### src/rtl/uart_tx_frame.sv
// uart_tx_frame: serializes one accepted word as an N-bit, no-parity, one-stop-bit frame.
// After the frame it holds a stretched ack that the control domain can sample.
module uart_tx_frame #(
    parameter int CLKS_PER_BIT = 16,
    parameter int DATA_BITS    = 8,
    parameter int ACK_HOLD     = 16
) (
    input  logic                 clk,
    input  logic                 rst_n,
    input  logic [DATA_BITS-1:0] tx_data,
    input  logic                 tx_valid,
    output logic                 tx_ready,
    output logic                 tx_serial,
    output logic                 tx_busy,
    output logic                 tx_ack
);
    localparam int CW = $clog2(CLKS_PER_BIT);
    localparam int BW = $clog2(DATA_BITS + 1);
    localparam int AW = $clog2(ACK_HOLD + 1);
    typedef enum logic [2:0] {IDLE, START, DATA, STOP, ACK} state_t;
    state_t               state_q, state_d;
    logic [CW-1:0]        cyc_q, cyc_d;
    logic [BW-1:0]        bit_q, bit_d;
    logic [AW-1:0]        ack_q, ack_d;
    logic [DATA_BITS-1:0] shift_q, shift_d;
    logic                 serial_q, ready_q, busy_q, ack_out_q;
    logic                 cyc_end;
    always_comb begin
        state_d = state_q;
        cyc_d   = cyc_q;
        bit_d   = bit_q;
        ack_d   = ack_q;
        shift_d = shift_q;
        cyc_end = cyc_q == CW'(CLKS_PER_BIT - 1);
        case (state_q)
            IDLE: if (tx_valid) begin
                shift_d = tx_data;
                cyc_d   = '0;
                bit_d   = '0;
                state_d = START;
            end
            START: begin
                cyc_d = cyc_end ? '0 : cyc_q + 1'b1;
                if (cyc_end) begin
                    bit_d   = '0;
                    state_d = DATA;
                end
            end
            DATA: begin
                cyc_d = cyc_end ? '0 : cyc_q + 1'b1;
                if (cyc_end) begin
                    shift_d = shift_q >> 1;
                    bit_d   = bit_q + 1'b1;
                    if (bit_q == BW'(DATA_BITS - 1)) state_d = STOP;
                end
            end
            STOP: begin
                cyc_d = cyc_end ? '0 : cyc_q + 1'b1;
                if (cyc_end) begin
                    ack_d   = '0;
                    state_d = ACK;
                end
            end
            ACK: begin
                ack_d = ack_q + 1'b1;
                if (ack_q == AW'(ACK_HOLD - 1)) begin
                    ack_d   = '0;
                    state_d = IDLE;
                end
            end
            default: state_d = IDLE;
        endcase
    end
    // Outputs are registered from the next state so the line changes on the accepting edge.
    always_ff @(posedge clk or negedge rst_n) begin
        if (!rst_n) begin
            state_q   <= IDLE;
            cyc_q     <= '0;
            bit_q     <= '0;
            ack_q     <= '0;
            shift_q   <= '0;
            serial_q  <= 1'b1;
            ready_q   <= 1'b1;
            busy_q    <= 1'b0;
            ack_out_q <= 1'b0;
        end else begin
            state_q   <= state_d;
            cyc_q     <= cyc_d;
            bit_q     <= bit_d;
            ack_q     <= ack_d;
            shift_q   <= shift_d;
            serial_q  <= (state_d == START) ? 1'b0 : (state_d == DATA) ? shift_d[0] : 1'b1;
            ready_q   <= state_d == IDLE;
            busy_q    <= state_d inside {START, DATA, STOP};
            ack_out_q <= state_d == ACK;
        end
    end
    assign tx_serial = serial_q;
    assign tx_ready  = ready_q;
    assign tx_busy   = busy_q;
    assign tx_ack    = ack_out_q;
endmodule

### config.mk
export PLATFORM = asap7
export DESIGN_NAME = uart_tx_frame
export DESIGN_NICKNAME = d
export VERILOG_FILES = /design/src/rtl/uart_tx_frame.sv
export SDC_FILE = /design/constraint.sdc
export NUM_CORES = 1
export LEC_CHECK = 0
export BUFFER_PORTS_ARGS = -buffer_cell BUFx2_ASAP7_75t_R
export CORE_MARGIN = 1.5
export CORE_UTILIZATION = 50
export CORNER = TC
export CTS_BUF_LIST = BUFx4_ASAP7_75t_R BUFx8_ASAP7_75t_R
export DETAILED_ROUTE_END_ITERATION = 7
export GPL_TIMING_DRIVEN = 0
export MAX_ROUTING_LAYER = M5
export PLACE_DENSITY = 0.77
export SLEW_MARGIN = 10
export SYNTH_ARGS = -nofsm -noshare
export SYNTH_HDL_FRONTEND = slang
export SYNTH_SLANG_ARGS = --single-unit
### constraint.sdc
# times in ps, capacitances in fF
create_clock -name clk -period 300 [get_ports clk]
set_input_delay 45 -clock clk [delete_from_list [all_inputs] [get_ports clk]]
set_output_delay 45 -clock clk [all_outputs]
set_load 2 [all_outputs]
* Yosys cells after proc, flatten, opt, wreduce, memory -nomap -nowiden
Cells that the tools add are included.
Operators by class: reduce and logical (&&, ||, !) cells 12, muxes and demuxes 21, equal/unequal tests 15, add/subtract/negate cells 3
Operator list (number):
- $mux W3 | 6
- $mux W4 | 4
- $mux W8 | 2
- $pmux W8 S2 | 1
- $pmux W3 S5 | 1
- $eq A3 B2 Y1 const B | 4
- $pmux W4 S3 | 1
- $mux W5 | 2
- $pmux W5 S2 | 1
- $add A4 B1 Y4 const B | 2
- $ne A2 B2 Y1 const B | 4
- $pmux W4 S2 | 1
- $eq A3 B1 Y1 const B | 2
- $eq A3 B3 Y1 const B | 2
- $logic_not A3 Y1 | 2
- $reduce_bool A2 Y1 | 3
- $reduce_bool A3 Y1 | 2
- $add A5 B1 Y5 const B | 1
- $eq A5 B4 Y1 const B | 1
- $eq A4 B3 Y1 const B | 1
- $eq A4 B4 Y1 const B | 1
- $reduce_and A2 Y1 | 2
- $reduce_and A4 Y1 | 1
- $reduce_and A3 Y1 | 1
- other kinds (2) | 3
Word-level totals: bits of input ports 11, flip-flop bits (word level) 28, logic and storage cells 61

* Depth between registers and ports, before layout
Gate-level depths: netlist of run 1.
word-level depth 7, mapped depth 7

* Least setup slack after synthesis of run 1
Ideal clock, no wire load.
path type flip-flop to flip-flop, start point reg cyc_q[0], end point reg serial_q, in the netlist tx_serial, slack 34.2 ps, data arrival time 247.0 ps, required time 281.2 ps, cell stages (with the launch flop) 7, period minus slack after synthesis 265.8 ps, cells stage by stage DFFASRHQNx1 -> BUFx6f -> OR4x1 -> OR5x1 -> OA211x2 -> NAND2x1 -> OA21x2
Between the ends: word-level cells in the longest chain between the ends 6
RTL lines:
- from (decl) | line 22 | logic [CW-1:0] cyc_q, cyc_d;
- from (signal assigned) | line 88 | cyc_q <= cyc_d;
- $eq A4 B4 Y1 * | line 34 | cyc_end = cyc_q == CW'(CLKS_PER_BIT - 1);
- $mux W3, on equally long branches | line 59, 44, 51
- $pmux W3 S5 | line 35 | case (state_q)
- $eq A3 B2 Y1 | line 92 | serial_q <= (state_d == START) ? 1'b0 : (state_d == DATA) ? shift_d[0] : 1'b1;
- $mux W1 | line 92
- $mux W1 * | line 92
- to (signal assigned) | line 92
- to (decl) | line 26 | logic serial_q, ready_q, busy_q, ack_out_q;
Mark *: on every way between the ends. The rest lies on a longest branch, timed or not. The select of a mux whose other input is x is not followed. A chain may end at the register's enable or synchronous reset.

* Worst setup path in the final report of run 1
start point reg cyc_q[0], end point reg serial_q, in the netlist tx_serial
RTL lines:
- $eq A4 B4 Y1 | line 34
- $mux W8 | line 51 | if (cyc_end) begin
- $pmux W8 S2 | line 35
- named net shift_d[0] | line 25 | logic [DATA_BITS-1:0] shift_q, shift_d;
- $mux W1 (2 in a row) | line 92
The timed path passes the listed nets, and every way through them passes these cells. The select of a mux whose other input is x is not followed.

==> metrics.md, run 1 <==
| Metric | Value |
|---|---|
| CP Cell Sequence | BUFx6f -> OR3x1 -> NOR2x1 -> AND3x1 -> AO221x1 -> BUFx6f -> OA21x2 |
| Share of cells above drive strength 1 | 22.9% |
| Root Buffer | BUFx4 |
| Clock Latency Late Sink | 54 ps |
| M3 WL | 183 µm |
| Core area | 39.9 µm² |
| Area delta synth->final | 18.8% |
| Syn avg cell area | 0.145 µm² |
| Fin cells | 234 |
| Comb pwr share | 5.6% |
| Max-cap violations | 0 |
| Hold_buf cts | 0 |
| Register share of total power | 50.2% |
| IO Pins | 15 |
| VDD IR max | 2030 µV |
| Post-synth top area cell | DFFASRHQNx1 |
| Post-CTS Setup Bufs | 0 |
| Reg clk slew, reported paths | 27 ps |
| Worst R2R Path Depth | 7 |
| FP Rows | 23 |
| Cells after Synth | 144 |
| Pin count of the biggest net entering global routing | 28 |
| CTS Buffer Depth | 2 |
| Final hold violations | 0 |
| Slowest CP cell | DFFASRHQNx1 |
| Final setup vio count | 0 |
| Post-synth top area share | 49.2% |
| Ys async rst share | 100% |
| WL M4 | 32 µm |
| WL per Instance | 1.51 µm |
| Distinct cells, synth | 29 |
| Worst-Margin Slew | 119 ps |
| Relative slew slack | 62.7% |
| Fmax | 3.57 GHz |
| DRT M2 WL | 131 µm |
| RSZ-0062 raised after global routing | no |
| Vias in the first global route | 1365 |
| Min-Delay Path Class | in2async |
| Fin nets | 200 |
| Clock skew after layout | 3.18 ps |
| Synth warn | 1 |
| PortBufs | 14 |
| Ys flop type | DFFASRHQNx1 |
| Sw Share | 28.8% |
| Worst path required time | 339 ps |
| Initial Util | 52.2% |
| RD Place Congestion | 0.516 |
| Reg2reg setup slack | 20 ps |
| Worst setup path startpoint | cyc_q[0] |
| FF-to-FF End | tx_serial |
| Most frequent cells in the layout | DFFASRHQNx1, TIEHIx1, INVx1 |
| Crit start category | flop |
| First drt pass iteration count | 4 |
| # fillers | 214 |
| Outcome | finished, final reports clean |
| Most frequent CP cell | BUFx6f |
| Register area share after synthesis | 49.2% |
| Routed via count | 1417 |
| Internal power consumption | 87.8 µW |
| Vias per Instance | 6.06 |
| PD cells | 4990 nW/µm² |
| DRC | 0 |
| Power Total | 123 µW |
| CTS tree | built |
| Final Critical Period | 280 ps |
| DPL Wire Length | 271 µm |
| CTS-repair resized insts | 0 |
| Period utilization | 93.3% |
| Slew Limit Fails | 0 |
| Max incr delay on CP | 64 ps |
| Clock sinks | 27 |
| Leakage power | 19.1 nW |
| Die ar. | 89.3 µm² |
| Overall Global Routing Usage | 6.66% |
| Synth area leaders | DFFASRHQNx1, AND3x1, AO221x1, INVx1, AO21x1 |
| H-Tree Depth | 1 |
| Setup TNS | 0 ps |
| WP data arrival | 319 ps |
| Highest routed layer | M5 |
| Die Ht | 9.45 µm |
| GRT Residual Overflow | 0 |
| Total wire length | 354 µm |
| Yosys reg bits | 27 |
| Antenna diodes | 0 |
| Sw Pwr | 35.5 µW |
| Worst setup EP type | flop |
| Setup crit end | tx_serial |
| Die width | 9.45 µm |
| Reg2reg start | cyc_q[0] |
| CTS buffer count | 3 |
| Initial drt markers | 35 |
| First-pass GRT wire length | 599 µm |
| Critical path class | reg2reg |
| Area of the mapped netlist | 20.8 µm² |
| Clock power share | 44.3% |
| Final ANT Viol Nets | 0 |
| Dpl cells | 230 |
| Worst-path fanout max | 10 |
==> power groups by stage <==
stage | logic, mW | clock network, mW | registers, mW
final | 0.00685 | 0.0546 | 0.0619
after detailed placement | 0.00679 | 0 | 0.0641
after global routing | 0.00747 | 0.0573 | 0.0619
after CTS | 0.00679 | 0.0553 | 0.0619
after floorplan | 0.00234 | 0 | 0.0641
after global placement | 0.00671 | 0 | 0.0641
==> critical path: cells and delay by family, from the launching register on <==
family	cells	cell delay (ps)
AND/OR/NAND/NOR	3	109
buffers and inverters	2	45
AO/OA/AOI/OAI	2	44
flip-flops	1	64
==> per-stage QoR <==
step	utilization [%]	cell area [µm²]	hold slack (ps)	worst slack, ps
2_1_floorplan	-	22.0	18.3	34.2
3_3_place_gp	60.9	24.3	66.1	25.2
3_5_place_dp	60.9	24.3	67.0	23.9
4_1_cts	62.0	24.7	7.33	19.6
5_1_grt	62.0	24.7	8.01	10.9
6_report	62.0	24.7	5.41	20.0
==> Yosys cell counts, types with 3 or more instances <==
library cell	n
AND2x2	3
AND3x1	14
AO21x1	10
AO221x1	7
BUFx6f	3
DFFASRHQNx1	27
INVx1	21
NAND2x1	10
NOR2x1	6
OA21x2	4
OAI21x1	4
OR2x2	4
OR3x1	7
OR4x1	3
==> kinds of logic after synthesis <==
| group | count (synthesis) | share of synthesized area (%) |
|---|---|---|
| buffers and inverters | 29 | 8.26 |
| other | 1 | 0.210 |
| AO/OA/AOI/OAI | 34 | 18.7 |
| flip-flops | 27 | 49.2 |
| AND/OR/NAND/NOR | 51 | 22.1 |
| XOR/XNOR | 2 | 1.54 |
==> flip-flops by register name, indices dropped and copies added, names as in the netlist <==
register and flops:
tx_ready 1, tx_ack 1, ack_q 5, shift_q 8, state_q 2, tx_busy 1, bit_q 4, cyc_q 4
tx_serial 1
==> worst min path at each step <==
stage                 end  startpoint  slack (ps)
2_1_floorplan    tx_ready       rst_n          18
3_3_place_gp     ack_q[4]    ack_q[4]          66
3_5_place_dp     ack_q[4]    ack_q[4]          67
4_1_cts          cyc_q[3]       rst_n           7
5_1_grt        shift_q[7]  tx_data[7]           8
6_report         cyc_q[0]       rst_n           5
==> cell type report <==
| type | count | area (µm²) | share of cell area [%] |
|---|---|---|---|
| multi-input cells | 87 | 8.82 | 35.7 |
| clock buffers | 4 | 0.408 | 1.65 |
| tie cells | 27 | 1.18 | 4.78 |
| well taps | 46 | 1.34 | 5.42 |
| flip-flops and latches | 27 | 10.2 | 41.4 |
| inverters | 23 | 1.04 | 4.19 |
| plain buffers | 6 | 0.685 | 2.77 |
| repair buffers | 14 | 1.02 | 4.13 |
==> metal layers <==
| layer | GRT usage (%) | vias to the layer above |
|---|---|---|
| M7 | - | - |
| M3 | 11.0 | 96 |
| M1 | - | 554 |
| M6 | - | 0 |
| M4 | 1.33 | 5 |
| M5 | 1.14 | 0 |
| M2 | 11.2 | 762 |
Note: power is estimated with default switching activity, not from simulation.
==> run 2: changes to the inputs <==
- ABC_AREA: unset -> 1
- PLACE_DENSITY: 0.77 -> 0.76
==> run 2 against run 1 <==
Net effect: first-iteration DRC count fell by 34%; clock skew fell by 0.25 ps; cell area rose by 14%; sequential power rose by 15%; largest power group unchanged; register-to-register slack improved by 4 ps; global-route usage fell by 0.42 points; flip-flop and latch count did not move; sequential share of layout area fell by 5.1 points; core utilization fell by 1.6 points; maximum frequency rose by 1.3%; routed wire length fell by 0.56%.
==> metrics.md, run 2 <==
| Metric | Value |
|---|---|
| WP data arrival | 314 ps |
| CP Cell Sequence | NAND2x2 -> NOR2x2 -> BUFx3 -> OAI21x1 -> NAND3x1 -> NAND2x1 |
| Final ANT Viol Nets | 0 |
| DRC | 0 |
| Die ar. | 99.0 µm² |
| Clock skew after layout | 2.93 ps |
| Largest regs | shift_q (8), ack_q (5) |
| Post-synth top area share | 42.4% |
| Cells after Synth | 173 |
| Final hold violations | 0 |
| Slowest CP cell | DFFASRHQNx1 |
| Commonest non-fill, non-tap cell in the layout | INVx1 |
| Post-synth top area cell | DFFASRHQNx1 |
| Max FFs per register | 8 |
| Reg clk slew, reported paths | 27 ps |
| Worst setup EP type | flop |
| DPL Wire Length | 273 µm |
| Clock sinks | 27 |
| Area of the multi-input gates | 11.9 µm² |
| Relative slew slack | 62.4% |
| Synth warn | 1 |
| Setup TNS | 0 ps |
| Yosys reg bits | 27 |
| Reg with most FFs | shift_q |
| Simple-Gate Fraction of Synth Area | 35.8% |
| First-pass GRT wire length | 619 µm |
| Initial drt markers | 23 |
| FP Rows | 25 |
| PortBufs | 14 |
| Final Critical Period | 276 ps |
| Crit-path leading delay family | simple AND/OR/NAND/NOR gates |
| Syn avg cell area | 0.140 µm² |
| CTS buffer count | 3 |
| Vias per Instance | 5.58 |
| XOR/XNOR Fraction of Synth Area | 0.664% |
| VDD IR max | 1920 µV |
| Worst path required time | 338 ps |
| Slew Limit Fails | 0 |
| Routed via count | 1490 |
| H-Tree Depth | 1 |
| WL M4 | 16 µm |
| Post-synthesis compound-gate area fraction | 12.8% |
| Register area share after synthesis | 42.4% |
| Crit start category | flop |
| IO Pins | 15 |
| Distinct cells, synth | 27 |
| CTS-repair resized insts | 0 |
| Max-cap violations | 0 |
| Root Buffer | BUFx4 |
| PD cells | 4740 nW/µm² |
| Most numerous cell in the Yosys netlist | INVx1 |
| Sequential cell area | 10.2 µm² |
| Area of the mapped netlist | 24.1 µm² |
| Worst-Margin Slew | 120 ps |
| Ys flop type | DFFASRHQNx1 |
| Vias in the first global route | 1459 |
| CTS tree | built |
| RD Place Congestion | 0.560 |
| Most frequent cells in the layout | INVx1, DFFASRHQNx1, TIEHIx1 |
| Ys async rst share | 100% |
| Power Total | 134 µW |
| DRT M2 WL | 156 µm |
| Clock Latency Late Sink | 54 ps |
| Max incr delay on CP | 90 ps |
| Adder-Cell Fraction of Synth Area | 0% |
| Final setup vio count | 0 |
| Leakage power | 24.7 nW |
| Overall Global Routing Usage | 6.25% |
| GRT Residual Overflow | 0 |
| First drt pass iteration count | 2 |
| Antenna diodes | 0 |
| Synth area leaders | DFFASRHQNx1, NOR2x2, OAI21x1, AND2x2, INVx1 |
| CTS Buffer Depth | 2 |
| CP bufs+invs | 1 |
| Fin nets | 229 |
| WL per Instance | 1.32 µm |
| Post-CTS Setup Bufs | 0 |
| Area delta synth->final | 16.7% |
| # fillers | 284 |
| Die width | 9.95 µm |
| Min-Delay Path Class | in2async |
| Synth cell count leaders | INVx1, DFFASRHQNx1, AND2x2 |
| M3 WL | 165 µm |
| Total wire length | 352 µm |
| Share of cells above drive strength 1 | 29.5% |
| Die Ht | 9.95 µm |
| Pin count of the biggest net entering global routing | 28 |
| Hold_buf cts | 0 |
| Core area | 46.7 µm² |
| Outcome | finished, final reports clean |
| Largest family of logic cells by synthesized area | simple AND/OR/NAND/NOR gates |
| Worst-path fanout max | 10 |
| Initial Util | 51.7% |
| Period utilization | 92.1% |
| Critical path class | reg2reg |
| RSZ-0062 raised after global routing | no |
| Fmax | 3.62 GHz |
[run 2: cell count changes after synthesis, sizes merged, moves of 6 or more]
cell and change:
NOR2 +14, AND2 +12, INV +11, AO221 -7, OAI21 +7, NAND2 +6
[run 2: final timing paths]
kind | cells after the start | end | startpoint | slack [ps]
max in group asynchronous | 1 | tx_ready | rst_n | 236
max reg2reg | 6 | bit_q[1] | state_q[0] | 24
min reg2reg | 1 | shift_q[0] | shift_q[0] | 56
min in group clk | 2 | shift_q[7] | tx_data[7] | 10
max | 6 | bit_q[1] | state_q[0] | 24
min | 1 | cyc_q[2] | rst_n | 5
[run 2: cells by family after synthesis]
family | count (synthesis)
AO/OA/AOI/OAI | 28
buffers and inverters | 37
other | 1
XOR/XNOR | 1
flip-flops | 27
AND/OR/NAND/NOR | 79
[run 2: final cells by class]
cell class	count	area share, %
tie	27	4.19
sequential	27	36.3
buffer	3	1.35
tap	50	5.18
inverter	34	5.64
clock buffer	4	1.45
timing repair buffer	14	3.62
multi-input combinational	108	42.2
[run 2: through the flow]
stage               worst slack [ps]  utilization (%)  hold WS (ps)  std cells  cell area (µm²)
floorplan                       38.1                -          18.3        199             25.3
global placement                23.0             59.5          56.8        263             27.8
detailed placement              23.2             59.5          56.9        263             27.8
CTS                             23.9             60.4          8.28        267             28.2
global route                    13.3             60.4          6.40        267             28.2
finish                          23.6             60.4          5.29        267             28.2
[run 2: layer usage]
| layer | track usage [%] | part of all wire (%) |
|---|---|---|
| M2 | 11.2 | 44 |
| M6 | - | 0 |
| M5 | 1.91 | 4.0 |
| M7 | - | 0 |
| M4 | 1.36 | 4.5 |
| M3 | 9.02 | 47 |
[run 2: power by group]
group	leakage, nW	switching [mW]	internal [mW]
clock	0.477	0.0308	0.0242
sequential	4.55	0	0.0709
combinational	19.6	0.00573	0.00193
==> run 3: changes to the inputs <==
- MAX_ROUTING_LAYER: M5 -> unset
==> run 3 against run 2 <==
Net effect: maximum frequency barely moved; flip-flop and latch count did not move; global-route usage fell by 1.4 points; first-iteration DRC count fell by 22%; combinational power barely moved; setup slack improved by 0.090 ps; worst hold slack barely moved; clock power barely moved; routed wire length fell by 0.28%; sequential power barely moved; critical path type unchanged.
==> metrics.md, run 3 (synthesis results as in run 2) <==
| Metric | Value |
|---|---|
| Outcome | finished, final reports clean |
| Worst-Margin Slew | 120 ps |
| Share of cells above drive strength 1 | 29.5% |
| Final setup vio count | 0 |
| Die width | 9.95 µm |
| Reg with most FFs | shift_q |
| H-Tree Depth | 1 |
| Max-cap violations | 0 |
| Worst path required time | 338 ps |
| Max FFs per register | 8 |
| WL per Instance | 1.31 µm |
| Worst setup EP type | flop |
| Crit-path leading delay family | simple AND/OR/NAND/NOR gates |
| Final ANT Viol Nets | 0 |
| Fin cells | 267 |
| Routed via count | 1477 |
| Leakage power | 24.7 nW |
| DRC | 0 |
| Reg clk slew, reported paths | 27 ps |
| Comb pwr share | 5.7% |
| Dpl cells | 263 |
| Internal power consumption | 97.0 µW |
| Die ar. | 99.0 µm² |
| Commonest non-fill, non-tap cell in the layout | INVx1 |
| Final Critical Period | 276 ps |
| Worst-path fanout max | 10 |
| CP Cell Sequence | NAND2x2 -> NOR2x2 -> BUFx3 -> OAI21x1 -> NAND3x1 -> NAND2x1 |
| PD cells | 4750 nW/µm² |
| Vias per Instance | 5.53 |
| Total wire length | 351 µm |
| FP Rows | 25 |
| Post-CTS Setup Bufs | 0 |
| Clock power share | 41.3% |
| Setup TNS | 0 ps |
| Core area | 46.7 µm² |
| Clock sinks | 27 |
| CTS tree | built |
| Relative slew slack | 62.5% |
| Most frequent cells in the layout | INVx1, DFFASRHQNx1, TIEHIx1 |
| Antenna diodes | 0 |
| Fmax | 3.62 GHz |
| Slowest CP cell | DFFASRHQNx1 |
| Max incr delay on CP | 90 ps |
| Slew Limit Fails | 0 |
| CP bufs+invs | 1 |
| Min-Delay Path Class | in2async |
| Critical path class | reg2reg |
| Vias in the first global route | 1464 |
| DPL Wire Length | 273 µm |
| Pin count of the biggest net entering global routing | 28 |
| Die Ht | 9.95 µm |
| IO Pins | 15 |
| Period utilization | 92.1% |
| Largest regs | shift_q (8), ack_q (5) |
| Fin nets | 229 |
| Clock Latency Late Sink | 55 ps |
| RSZ-0062 raised after global routing | no |
| Clock skew after layout | 3.11 ps |
| Initial drt markers | 18 |
| PortBufs | 14 |
| CTS Buffer Depth | 2 |
| CTS-repair resized insts | 0 |
| Register share of total power | 53.0% |
| VDD IR max | 1910 µV |
| Area delta synth->final | 16.7% |
| WP data arrival | 314 ps |
| Final hold violations | 0 |
| Overall Global Routing Usage | 4.81% |
| GRT Residual Overflow | 0 |
| Sw Pwr | 36.8 µW |
| Hold_buf cts | 0 |
| Crit start category | flop |
| Initial Util | 51.7% |
| Sw Share | 27.5% |
| RD Place Congestion | 0.518 |
| CTS buffer count | 3 |
| Root Buffer | BUFx4 |
| First drt pass iteration count | 2 |
| First-pass GRT wire length | 619 µm |
==> run 3: cell type report <==
class | instances | area (µm²)
Fill cell | 284 | 18.5
Multi-Input combinational cell | 108 | 11.9
Sequential cell | 27 | 10.2
Inverter | 34 | 1.59
Tap cell | 50 | 1.46
Tie cell | 27 | 1.18
Timing Repair Buffer | 14 | 1.02
Clock buffer | 4 | 0.408
Buffer | 3 | 0.379
==> run 3: worst paths after layout <==
kind	from	endpoint	slack (ps)	cells after the start
worst max-delay path	state_q[0]	bit_q[1]	24	6
worst min-delay path	rst_n	cyc_q[2]	5	1
worst min register to register	shift_q[0]	shift_q[0]	55	1
min in group clk	tx_data[7]	shift_q[7]	10	2
max in group asynchronous	rst_n	tx_ready	236	1
worst max register to register	state_q[0]	bit_q[1]	24	6
==> run 3: worst reg2reg max path, stage by stage (launching register included) <==
cell         delay (ps)
DFFASRHQNx1          90
NAND2x2              41
NOR2x2               20
BUFx3                30
OAI21x1              44
NAND3x1              19
NAND2x1              16
==> run 3: power by group through the flow <==
stage / Combinational (mW) / Sequential, mW / Clock, mW
2_1_floorplan: 0.00312 / 0.0733 / 0
3_3_place_gp: 0.00765 / 0.0733 / 0
3_5_place_dp: 0.00767 / 0.0733 / 0
4_1_cts: 0.00769 / 0.0709 / 0.0559
5_1_grt: 0.00831 / 0.0708 / 0.0597
6_report: 0.00767 / 0.0709 / 0.0553
==> run 3: per-layer routing <==
metal / global-route usage, % / wire [µm] / share of wire, %
M7: 0 / 0 / 0
M6: 0 / 0 / 0
M3: 8.99 / 164 / 47
M5: 1.96 / 14 / 4.0
M2: 11.2 / 153 / 44
M4: 1.40 / 18 / 5.1
==> run 3: stage by stage <==
stage                     instance area (µm²)  util (%)  hold slack, ps  total power [mW]  worst slack (ps)
after floorplan                          25.3         -            18.3            0.0764              38.1
after global placement                   27.8      59.5            56.8            0.0809              23.1
after detailed placement                 27.8      59.5            56.9            0.0810              23.3
after CTS                                28.2      60.4            8.29             0.134              23.9
after global routing                     28.2      60.4            6.41             0.139              13.3
final                                    28.2      60.4            5.26             0.134              23.7
